File: src/rtl/spectrum_axil_regs.sv
// AXI4-Lite register block for the spectrum analyzer: control/config registers, status with a
// sticky done flag and interrupt, and a post-incrementing read window into the magnitude-bin RAM.
module spectrum_axil_regs #(
  parameter int          ADDR_W  = 8,
  parameter int          BIN_AW  = 10,
  parameter logic [31:0] CORE_ID = 32'h5A00_0100
) (
  input  logic              aclk,
  input  logic              areset,
  input  logic [ADDR_W-1:0] s_axi_awaddr,
  input  logic              s_axi_awvalid,
  output logic              s_axi_awready,
  input  logic [31:0]       s_axi_wdata,
  input  logic [3:0]        s_axi_wstrb,
  input  logic              s_axi_wvalid,
  output logic              s_axi_wready,
  output logic [1:0]        s_axi_bresp,
  output logic              s_axi_bvalid,
  input  logic              s_axi_bready,
  input  logic [ADDR_W-1:0] s_axi_araddr,
  input  logic              s_axi_arvalid,
  output logic              s_axi_arready,
  output logic [31:0]       s_axi_rdata,
  output logic [1:0]        s_axi_rresp,
  output logic              s_axi_rvalid,
  input  logic              s_axi_rready,
  output logic              ctrl_enable,
  output logic              ctrl_start,
  output logic [15:0]       cfg_decim,
  input  logic              core_busy,
  input  logic              core_done,
  output logic [BIN_AW-1:0] bin_raddr,
  input  logic [31:0]       bin_rdata,
  output logic              irq
);

  typedef enum logic {W_IDLE, W_RESP} wstate_t;
  typedef enum logic [1:0] {R_IDLE, R_WAIT, R_DATA} rstate_t;

  localparam logic [2:0] OFF_CTRL   = 3'd0;
  localparam logic [2:0] OFF_STATUS = 3'd1;
  localparam logic [2:0] OFF_DECIM  = 3'd2;
  localparam logic [2:0] OFF_IRQ    = 3'd3;
  localparam logic [2:0] OFF_BADDR  = 3'd4;
  localparam logic [2:0] OFF_BDATA  = 3'd5;
  localparam logic [2:0] OFF_ID     = 3'd7;
  localparam logic [1:0] RESP_OKAY  = 2'b00;
  localparam logic [1:0] RESP_SLVERR = 2'b10;

  wstate_t           r_wstate, w_wstate_next;
  rstate_t           r_rstate, w_rstate_next;
  logic              r_aw_have, r_w_have;
  logic [ADDR_W-1:0] r_awaddr;
  logic [31:0]       r_wdata;
  logic [3:0]        r_wstrb;
  logic [1:0]        r_bresp;
  logic [31:0]       r_rdata;
  logic [1:0]        r_rresp;
  logic              r_ctrl_enable, r_irq_en, r_ctrl_start, r_done_flag, r_irq;
  logic [15:0]       r_decim;
  logic [BIN_AW-1:0] r_bin_addr;

  logic              w_aw_hs, w_w_hs, w_wr_fire, w_wr_en, w_irq_clr;
  logic [ADDR_W-1:0] w_waddr;
  logic [31:0]       w_wdata, w_wmask, w_rd_mux;
  logic [3:0]        w_wstrb;
  logic [2:0]        w_wr_sel, w_rd_sel;
  logic              w_wr_mapped, w_rd_mapped, w_ar_hs, w_rd_bin;
  logic [BIN_AW-1:0] w_bin_base, w_bin_next;
  logic              w_unused;

  // Write channel: each beat may arrive alone; the update fires once both are in hand.
  assign s_axi_awready = (r_wstate == W_IDLE) & ~r_aw_have;
  assign s_axi_wready  = (r_wstate == W_IDLE) & ~r_w_have;
  assign s_axi_bvalid  = (r_wstate == W_RESP);
  assign s_axi_bresp   = r_bresp;

  assign w_aw_hs     = s_axi_awvalid & s_axi_awready;
  assign w_w_hs      = s_axi_wvalid & s_axi_wready;
  assign w_wr_fire   = (r_wstate == W_IDLE) & (r_aw_have | w_aw_hs) & (r_w_have | w_w_hs);
  assign w_waddr     = r_aw_have ? r_awaddr : s_axi_awaddr;
  assign w_wdata     = r_w_have ? r_wdata : s_axi_wdata;
  assign w_wstrb     = r_w_have ? r_wstrb : s_axi_wstrb;
  assign w_wr_mapped = (w_waddr[ADDR_W-1:5] == '0);
  assign w_wr_sel    = w_waddr[4:2];
  assign w_wr_en     = w_wr_fire & w_wr_mapped;
  assign w_irq_clr   = w_wr_en & (w_wr_sel == OFF_IRQ) & w_wstrb[0] & w_wdata[0];

  for (genvar gi = 0; gi < 4; gi++) begin : g_wmask
    assign w_wmask[gi*8 +: 8] = {8{w_wstrb[gi]}};
  end

  always_ff @(posedge aclk or posedge areset) begin
    if (areset) r_wstate <= W_IDLE;
    else        r_wstate <= w_wstate_next;
  end

  always_comb begin
    w_wstate_next = r_wstate;
    case (r_wstate)
      W_IDLE:  if (w_wr_fire) w_wstate_next = W_RESP;
      W_RESP:  if (s_axi_bready) w_wstate_next = W_IDLE;
      default: w_wstate_next = W_IDLE;
    endcase
  end

  always_ff @(posedge aclk or posedge areset) begin
    if (areset) begin
      r_aw_have <= 1'b0;
      r_w_have  <= 1'b0;
      r_awaddr  <= '0;
      r_wdata   <= '0;
      r_wstrb   <= '0;
      r_bresp   <= RESP_OKAY;
    end else if (w_wr_fire) begin
      r_aw_have <= 1'b0;
      r_w_have  <= 1'b0;
      r_bresp   <= w_wr_mapped ? RESP_OKAY : RESP_SLVERR;
    end else begin
      if (w_aw_hs) begin
        r_aw_have <= 1'b1;
        r_awaddr  <= s_axi_awaddr;
      end
      if (w_w_hs) begin
        r_w_have <= 1'b1;
        r_wdata  <= s_axi_wdata;
        r_wstrb  <= s_axi_wstrb;
      end
    end
  end

  // Read channel: BIN_DATA takes an extra cycle for the RAM's registered output.
  assign s_axi_arready = (r_rstate == R_IDLE);
  assign s_axi_rvalid  = (r_rstate == R_DATA);
  assign s_axi_rdata   = r_rdata;
  assign s_axi_rresp   = r_rresp;
  assign bin_raddr     = r_bin_addr;

  assign w_ar_hs     = s_axi_arvalid & (r_rstate == R_IDLE);
  assign w_rd_mapped = (s_axi_araddr[ADDR_W-1:5] == '0);
  assign w_rd_sel    = s_axi_araddr[4:2];
  assign w_rd_bin    = w_ar_hs & w_rd_mapped & (w_rd_sel == OFF_BDATA);

  always_ff @(posedge aclk or posedge areset) begin
    if (areset) r_rstate <= R_IDLE;
    else        r_rstate <= w_rstate_next;
  end

  always_comb begin
    w_rstate_next = r_rstate;
    case (r_rstate)
      R_IDLE:  if (w_ar_hs) w_rstate_next = w_rd_bin ? R_WAIT : R_DATA;
      R_WAIT:  w_rstate_next = R_DATA;
      R_DATA:  if (s_axi_rready) w_rstate_next = R_IDLE;
      default: w_rstate_next = R_IDLE;
    endcase
  end

  always_comb begin
    w_rd_mux = 32'd0;
    if (w_rd_mapped) begin
      case (w_rd_sel)
        OFF_CTRL:   w_rd_mux = {29'd0, r_irq_en, 1'b0, r_ctrl_enable};
        OFF_STATUS: w_rd_mux = {30'd0, r_done_flag, core_busy};
        OFF_DECIM:  w_rd_mux = {16'd0, r_decim};
        OFF_IRQ:    w_rd_mux = {31'd0, r_done_flag};
        OFF_BADDR:  w_rd_mux = {{(32-BIN_AW){1'b0}}, r_bin_addr};
        OFF_ID:     w_rd_mux = CORE_ID;
        default:    w_rd_mux = 32'd0;
      endcase
    end
  end

  always_ff @(posedge aclk or posedge areset) begin
    if (areset) begin
      r_rdata <= 32'd0;
      r_rresp <= RESP_OKAY;
    end else if (w_ar_hs & ~w_rd_bin) begin
      r_rdata <= w_rd_mux;
      r_rresp <= w_rd_mapped ? RESP_OKAY : RESP_SLVERR;
    end else if (r_rstate == R_WAIT) begin
      r_rdata <= bin_rdata;
      r_rresp <= RESP_OKAY;
    end
  end

  // A BIN_DATA read post-increments first; a same-cycle BIN_ADDR write then overrides it.
  assign w_bin_base = w_rd_bin ? (r_bin_addr + BIN_AW'(1)) : r_bin_addr;
  assign w_bin_next = (w_wr_en && (w_wr_sel == OFF_BADDR))
                    ? ((w_bin_base & ~w_wmask[BIN_AW-1:0]) | (w_wdata[BIN_AW-1:0] & w_wmask[BIN_AW-1:0]))
                    : w_bin_base;

  always_ff @(posedge aclk or posedge areset) begin
    if (areset) begin
      r_ctrl_enable <= 1'b0;
      r_irq_en      <= 1'b0;
      r_ctrl_start  <= 1'b0;
      r_decim       <= 16'd1;
      r_done_flag   <= 1'b0;
      r_bin_addr    <= '0;
      r_irq         <= 1'b0;
    end else begin
      r_ctrl_start <= 1'b0;
      r_irq        <= r_done_flag & r_irq_en;
      r_bin_addr   <= w_bin_next;
      if (core_done)      r_done_flag <= 1'b1;
      else if (w_irq_clr) r_done_flag <= 1'b0;
      if (w_wr_en) begin
        case (w_wr_sel)
          OFF_CTRL: if (w_wstrb[0]) begin
            r_ctrl_enable <= w_wdata[0];
            r_ctrl_start  <= w_wdata[1];
            r_irq_en      <= w_wdata[2];
          end
          OFF_DECIM: r_decim <= (r_decim & ~w_wmask[15:0]) | (w_wdata[15:0] & w_wmask[15:0]);
          default: ;
        endcase
      end
    end
  end

  assign ctrl_enable = r_ctrl_enable;
  assign ctrl_start  = r_ctrl_start;
  assign cfg_decim   = r_decim;
  assign irq         = r_irq;

  // Address byte-offset bits and unused data lanes are deliberately ignored.
  assign w_unused = ^{s_axi_awaddr[1:0], s_axi_araddr[1:0], w_wdata, w_wmask, w_wstrb};

endmodule

File: config.mk
export PLATFORM = ihp-sg13g2
export DESIGN_NAME = spectrum_axil_regs
export DESIGN_NICKNAME = d
export VERILOG_FILES = /design/src/rtl/spectrum_axil_regs.sv
export SDC_FILE = /design/constraint.sdc
export NUM_CORES = 1
export LEC_CHECK = 0
export ABC_AREA = 1
export BUFFER_PORTS_ARGS = -buffer_cell sg13g2_buf_2
export CAP_MARGIN = 20
export CORE_MARGIN = 17
export CORE_UTILIZATION = 35
export CTS_BUF_LIST = sg13g2_buf_8
export DETAILED_ROUTE_END_ITERATION = 6
export PLACE_DENSITY = 0.58
export SYNTH_ARGS = -nofsm -noshare
export SYNTH_HDL_FRONTEND = slang
export SYNTH_SLANG_ARGS = --single-unit
File: constraint.sdc
create_clock -name aclk -period 2.3 [get_ports aclk]
set_input_delay 0.23 -clock aclk [delete_from_list [all_inputs] [get_ports aclk]]
set_output_delay 0.23 -clock aclk [all_outputs]
set_load 0.1 [all_outputs]
==> metrics.md, run 1 <==
| Metric | Value |
|---|---|
| Crit path DAT | between 1500 and 2000 ps |
| Critical path launch point | r_w_have$_DFFE_PP0P_ |
| R2R Path Start | r_w_have$_DFFE_PP0P_ |
| Nets | 780 |
| Largest net degree at the start of global routing | 17 |
| # Post-CTS Setup Buffers | 0 |
| Worst-margin pin slew | approximately 400 ps |
| DRC Markers | 0 |
| Setup Viol. Count Final | 0 |
| Slew Limit Fails | 0 |
| Slew margin rel. | between 80% and 90% |
| Final Routed Wirelength | roughly 18000 um |
| Post-route ant nets | 0 |
| Layout cell share with drive strength beyond 1 | about a quarter |
| Sequential share of the synthesized area | 56.7% |
| Worst-path maximum fanout | 8 |
| CTS buffer count | 17 |
| Final period util | 75.8% |
| Hold slack final | approximately 150 ps |
| Final Critical Period | between 1500 and 2000 ps |
| Worst setup path category | reg -> reg |
| TritonCTS clock tree | done |
| Max-fanout violation count | 1 |
| Number of max-cap violations | 0 |
| Post-synthesis cell type count | 26 |
| PortBufs | 138 |
| Die Wd | 186 um |
| Clock sink total | 94 |
| Num rows | 39 |
| Status | finished, violations left |
| Mux contribution to synthesized area | under 10% |
| Simple-gate area share of the yosys netlist | between 10% and 20% |
| Worst Setup End Kind | register |
| Vias per Instance | roughly 5.6 |
| Pwr dens | around 580 nW/um2 |
| R2R depth | 8 |
| Worst Clk Skew | 5.89 ps |
| CTS max path bufs | 2 |
| N_diodes | 0 |
| Syn-to-layout area delta | 22.2% |
| Yosys synthesis warning count | 1 |
| Vias after detailed routing | just under 4000 |
| Root Buffer | buf_8 |
| Peak VDD IR | ~0.018 V |
| Unrepaired setup endpoints after global routing | false |
| Resized Gates After CTS | 0 |
| Clock slew seen by the registers of the worst setup and hold paths | roughly 30 ps |
| Post-Route Setup TNS | 0 ps |
| Failing checks | fanout limit |
| DP HPWL | around 15000 um |
| Die ar. | 34700 um2 |
| Tap Count | 0 |
| Vias in the first global route | between 4000 and 5000 |
| Drt first pass iters | 4 |
| CP required | 2410 ps |
| Initial Utilization | between 30 and 40% |
| Mapped Avg Cell Area | 15.9 um2 |
| Most used flip-flop cell after synthesis | dfrbpq_1 |
| XOR/XNOR share of the synthesized area | 0.179% |
| CP Launch Type | register |
| Synth Cell Area | just over 8000 um2 |
| H-tree depth | 4 |
| Final Hold Fails | 0 |
| Worst skew pair latency | approximately 230 ps |
| GRT Total Usage | around 7.1% |
| Post-Syn Instances | 511 |
| Hold path startpoint | core_done |
| Initial antenna violation count | 0 |
| Core area | 22400 um2 |
| Compound-cell area share of the yosys netlist | approximately 14% |
| Pleak | around 830 nW |
| # IOs | 163 |
| Post-synthesis register bit count | 94 |
| Max Fclk | between 0.5 and 0.6 GHz |
| DR WL/cell | around 26 um |
| Die height | 186 um |
| 1st-iter DRT viols | 230 |
| Hold path depth | 2 |
| Worst hold path type | in -> reg |
| Placed cells | approximately 670 |
| Post-CTS Hold Fix Bufs | 0 |
| Pwr Total | just under 6 mW |
| GRT Residual Overflow | 0 |
| Post-Layout Cell Count | between 600 and 700 |
| Final GP Congestion | 0.515 |
| Largest family of logic cells by synthesized area | simple AND/OR/NAND/NOR gates |
| Global-route wire length before repair | about 28000 um |
## report_power, final
part	internal [mW]	switching (mW)	total, mW
registers	2.81	0.194	3.01
logic	0.434	1.40	1.83
clock network	0.541	0.396	0.937
total	3.79	1.99	5.78
## state kept, by name, indices dropped and copies added (netlist names)
register / flops
bin_raddr: 10
cfg_decim: 16
ctrl_enable: 1
ctrl_start: 1
irq: 1
r_aw_have: 1
r_awaddr: 6
r_done_flag: 1
r_irq_en: 1
r_rstate: 2
r_w_have: 1
r_wdata: 16
r_wstrb: 2
s_axi_bresp: 1
s_axi_bvalid: 1
s_axi_rdata: 32
s_axi_rresp: 1
## cell usage after synthesis, drive strengths merged, types with 2 or more instances
| library cell | instances | area share [%] |
|---|---|---|
| a21o | 2 | 0.31 |
| nand3b | 2 | 0.31 |
| a21oi | 6 | 0.67 |
| nand3 | 26 | 2.9 |
| nor3 | 9 | 1.3 |
| nand2 | 96 | 8.7 |
| nor2b | 2 | 0.22 |
| a22oi | 28 | 3.7 |
| nor4 | 2 | 0.40 |
| nand4 | 4 | 0.54 |
| buf | 27 | 2.4 |
| dfrbpq | 94 | 57 |
| mux2 | 16 | 3.6 |
| o21ai | 84 | 9.4 |
| nor2 | 18 | 1.7 |
| nand2b | 11 | 1.2 |
| inv | 80 | 5.4 |
## metal layers
layer	track usage, %	routed length (um)	vias to the layer above	part of all wire, %
Metal1	-	-	2098	-
Metal2	15.9	8920	1739	49
Metal3	12.6	9010	39	50
Metal4	0	203	0	1.1
Metal5	0	0	-	0
## per-stage QoR
stage,util [%],setup slack (ps),instance area [um2]
6_report,44.4,556,9930
5_1_grt,44.4,306,9930
4_1_cts,44.4,527,9930
3_5_place_dp,42.6,517,9520
3_3_place_gp,42.6,568,9520
2_1_floorplan,-,241,8140
## cells by family (layout without fill, tap and decap cells)
logic type / Yosys count / in the layout
and+or+nand+nor: 171 / 171
AOI/OAI and AO/OA: 121 / 121
buffers and inverters: 107 / 282
DFF: 94 / 94
muxes: 16 / 16
other: 1 / 2
xor gates and xnor gates: 1 / 1
## final timing paths
path                                                to  slack (ps)
max in group asynchronous         r_w_have$_DFFE_PP0P_        1260
hold reg to reg            s_axi_rdata[23]$_DFFE_PP0P_         290
hold / removal                 r_done_flag$_DFFE_PP0P_         150
setup reg to reg                bin_raddr[6]$_DFF_PP0_         560
setup / recovery                bin_raddr[6]$_DFF_PP0_         560
min in group asynchronous  s_axi_rdata[23]$_DFFE_PP0P_         360
## cells in the final DEF (no fill, tap or decap), drive strengths merged, types with 9 or more instances in the layout
| cell | Yosys | routed |
|---|---|---|
| buf | 27 | 200 |
| nand2 | 96 | 96 |
| dfrbpq | 94 | 94 |
| o21ai | 84 | 84 |
| inv | 80 | 82 |
| a22oi | 28 | 28 |
| nand3 | 26 | 26 |
| nor2 | 18 | 18 |
| mux2 | 16 | 16 |
| nand2b | 11 | 11 |
| nor3 | 9 | 9 |
## worst max-delay path: stages, from the launching register on
cell	delay [ps]
dfrbpq_1	240
nor2_1	100
nor3_2	170
nand2_1	120
nor4_1	330
nand2_1	320
buf_1	200
nand3_1	80
o21ai_1	50
## area by class of cell
cell class / count / area [um2]
Sequential cell: 94 / 4600
Multi-Input combinational cell: 309 / 2880
Tie cell: 2 / 14.5
Inverter: 80 / 441
Clock inverter: 2 / 10.9
Clock buffer: 17 / 401
Timing Repair Buffer: 183 / 1580
Fill cell: 1381 / 12400
No activity file was read; power rests on OpenSTA's default activity.
==> inputs of run 2 (changes only) <==
Settings changed: ABC_AREA 1 to 0.
Clock period 2.3 ns to 1.68 ns, I/O delays scaled along.
==> metrics.md, run 2 <==
| Metric | Value |
|---|---|
| Status | finished, violations left |
| Failing checks | fanout limit |
| Int Pwr | 5.60 mW (+48%) |
| Post-Syn Instances | 425 (-17%) |
| CP required | 1790 ps (-620 ps) |
| Post-route ant nets | 0 (unchanged) |
| TritonCTS clock tree | done |
| Post-synthesis cell type count | 32 (+23%) |
| Slew margin rel. | 84.3% (+0.20 points) |
| Hold slack final | 88.1 ps (-66.4 ps) |
| Initial Utilization | 35.8% (-0.53 points) |
| Slew Limit Fails | 0 (unchanged) |
| Tap Count | 0 (unchanged) |
| Sequential fraction of design power | 50.9% (-1.2 points) |
| PortBufs | 138 (unchanged) |
| Final core utilization | 42.9% (-1.5 points) |
| Max Fclk | 0.721 GHz (+26%) |
| Die ar. | 35500 um2 (+2.2%) |
| Root Buffer | buf_8 |
| Die Wd | 188 um (+1.1%) |
| Yosys synthesis warning count | 1 (unchanged) |
| Top Family by Delay on Critical Path | simple AND/OR/NAND/NOR gates |
| Worst skew pair latency | 230 ps (about the same) |
| Synth Cell Area | 8350 um2 (+2.7%) |
| Pre-CTS WS | 282 ps (-235 ps) |
| Placed cells | 579 (-13%) |
| Final period util | 82.5% (+6.7 points) |
| Switching portion of total power | 34.0% (-0.35 points) |
| Most common library cells after synthesis | dfrbpq_1, mux2_1, nand2_1, a22oi_1, inv_1 |
| Peak VDD IR | 0.0175 V (-4.3%) |
| Most frequent cells in the layout | buf_2, dfrbpq_1, mux2_1 |
| Sequential share of the synthesized area | 55.2% (-1.5 points) |
| Setup Viol. Count Final | 0 (unchanged) |
| Largest net degree at the start of global routing | 17 (unchanged) |
| Global-route wire length before repair | 27500 um (about the same) |
| Num rows | 40 (+2.6%) |
| Crit-path most repeated cell | buf_1 |
| Filler cells | 1441 (+4.3%) |
| Post-synthesis register bit count | 94 (unchanged) |
| Logic pwr share | 34.0% (+2.3 points) |
| Post-synth top area share | 55.2% (-1.5 points) |
| # IOs | 163 (unchanged) |
| Worst path slowest cell | nand3b_1 |
| Final GP Congestion | 0.529 (+2.9%) |
| Critical path launch point | r_aw_have$_DFFE_PP0P_ |
| Crit-path cells | buf_1, nor3_1, nand3b_1, buf_1, mux2_1 |
| CP Launch Type | register |
| Drt first pass iters | 4 (unchanged) |
| Worst setup path category | reg -> reg |
| GRT Residual Overflow | 0 (unchanged) |
| Post-CTS Hold Fix Bufs | 0 (unchanged) |
| Post-Layout Cell Count | 598 (-13%) |
| DP HPWL | 14800 um (-1.1%) |
| Clock sink total | 94 (unchanged) |
| N_diodes | 0 (unchanged) |
| Worst Clk Skew | 3.60 ps (-2.28 ps) |
| DRC Markers | 0 (unchanged) |
| Most used flip-flop cell after synthesis | dfrbpq_1 |
| CTS buffer count | 17 (unchanged) |
| Worst hold path type | in -> reg |
| Initial antenna violation count | 0 (unchanged) |
| Vias in the first global route | 3875 (-7.6%) |
| Cell with the most instances after synthesis | dfrbpq_1 |
| Multi-input logic area | 3240 um2 (+12%) |
| Vias after detailed routing | 3560 (-8.2%) |
| DR WL/cell | 30.5 um (+16%) |
| FF+latch area | 4600 um2 (unchanged) |
| Max reg flops | 32 (unchanged) |
| Core area | 23300 um2 (+4.2%) |
| Buf/Inv on CP | 2 (+1) |
| Setup ws final | 293 ps (-263 ps) |
| Final Critical Period | 1390 ps (-357 ps) |
| Worst-path maximum fanout | 8 (unchanged) |
| Largest cells by area after synthesis | dfrbpq_1, mux2_1, a22oi_1, nand2_1, o21ai_1 |
| Nets | 691 (-11%) |
| Vias per Instance | 5.95 (+5.5%) |
| GRT Total Usage | 6.98% (-0.075 points) |
| Most common cell after layout, fill and taps aside | buf_2 |
| Layout cell share with drive strength beyond 1 | 28.4% (+4.1 points) |
| R2R Path Start | r_aw_have$_DFFE_PP0P_ |
| Die height | 188 um (+1.1%) |
| Worst Setup End Kind | register |
| # Post-CTS Setup Buffers | 0 (unchanged) |
| Resized Gates After CTS | 0 (unchanged) |
| Power share of the clock group | 15.0% (-1.2 points) |
| Number of max-cap violations | 0 (unchanged) |
| Max-fanout violation count | 1 (unchanged) |
| Pleak | 882 nW (+6.7%) |
| Hold path startpoint | s_axi_bready |
| H-tree depth | 4 (unchanged) |
| Switching power of the nets | 2.89 mW (+46%) |
| CP max stage delay | 290 ps (-40 ps) |
| Area leader, netlist | dfrbpq_1 |
| Final Hold Fails | 0 (unchanged) |
| CTS max path bufs | 2 (unchanged) |
| Worst-margin pin slew | 393 ps (-4.97 ps) |
| Post-Route Setup TNS | 0 ps (unchanged) |
| Crit path DAT | 1500 ps (-350 ps) |
| Mapped Avg Cell Area | 19.6 um2 (+23%) |
| Final Routed Wirelength | 18200 um (+0.59%) |
| Clock slew seen by the registers of the worst setup and hold paths | 30 ps (about the same) |
| 1st-iter DRT viols | 138 (-40%) |
| Pwr dens | 849 nW/um2 (+46%) |
| Unrepaired setup endpoints after global routing | false |
| Syn-to-layout area delta | 19.9% |
[run 2: cell count changes after synthesis, moves of 17 or more]
cell / delta
o21ai_1: -61
mux2_1: +56
nand3_1: -22
buf_1: -17
nand2_1: -56
inv_1: -50
[run 2: per-layer routing]
layer | routed length [um] | vias to the layer above | GRT usage (%)
Metal5 | 0 | - | 0
Metal4 | 125 | 0 | 0
Metal1 | - | 1885 | -
Metal3 | 8830 | 35 | 11.9
Metal2 | 9280 | 1640 | 16.5
[run 2: kinds of logic (layout without fill, tap and decap cells)]
family / Yosys count / in the layout / synth area share [%]
other: 1 / 2 / 0.0870
muxes: 72 / 72 / 15.7
AOI/OAI and AO/OA: 75 / 75 / 8.84
DFF: 94 / 94 / 55.2
buffers and inverters: 58 / 230 / 5.94
xor gates and xnor gates: 10 / 10 / 1.74
and+or+nand+nor: 115 / 115 / 12.6
[run 2: power by group through the flow]
| stage | registers (mW) | clock network (mW) | logic [mW] |
|---|---|---|---|
| finish | 4.33 | 1.28 | 2.89 |
| detailed placement | 4.37 | 0 | 2.92 |
| floorplan | 5.53 | 0 | 1.09 |
| global route | 4.40 | 1.40 | 3.05 |
| CTS | 4.34 | 1.32 | 2.92 |
| global placement | 4.34 | 0 | 2.90 |
[run 2: path summary, 6_finish.rpt]
path / endpoint / slack (ps) / cells after the start
worst max register to register: r_wdata[8]$_DFFE_PP0P_ / 290 / 5
worst max-delay path: r_wdata[8]$_DFFE_PP0P_ / 290 / 5
max in group asynchronous: s_axi_rdata[26]$_DFFE_PP0P_ / 850 / 5
worst min-delay path: s_axi_bvalid$_DFF_PP0_ / 90 / 2
worst min register to register: s_axi_rdata[22]$_DFFE_PP0P_ / 300 / 2
min in group asynchronous: cfg_decim[11]$_DFFE_PP0P_ / 210 / 2
[run 2: cell type report]
class	count	share of cell area (%)
Timing Repair Buffer	182	15.7
Clock inverter	2	0.109
Sequential cell	94	46.0
Tie cell	2	0.145
Inverter	29	1.60
Multi-Input combinational cell	272	32.4
Clock buffer	17	4.01
[run 2: metrics by stage]
| stage | area [um2] | total power, mW |
|---|---|---|
| 2_1_floorplan | 8360 | 6.62 |
| 3_3_place_gp | 9590 | 7.24 |
| 3_5_place_dp | 9590 | 7.28 |
| 4_1_cts | 10000 | 8.58 |
| 5_1_grt | 10000 | 8.85 |
| 6_report | 10000 | 8.50 |
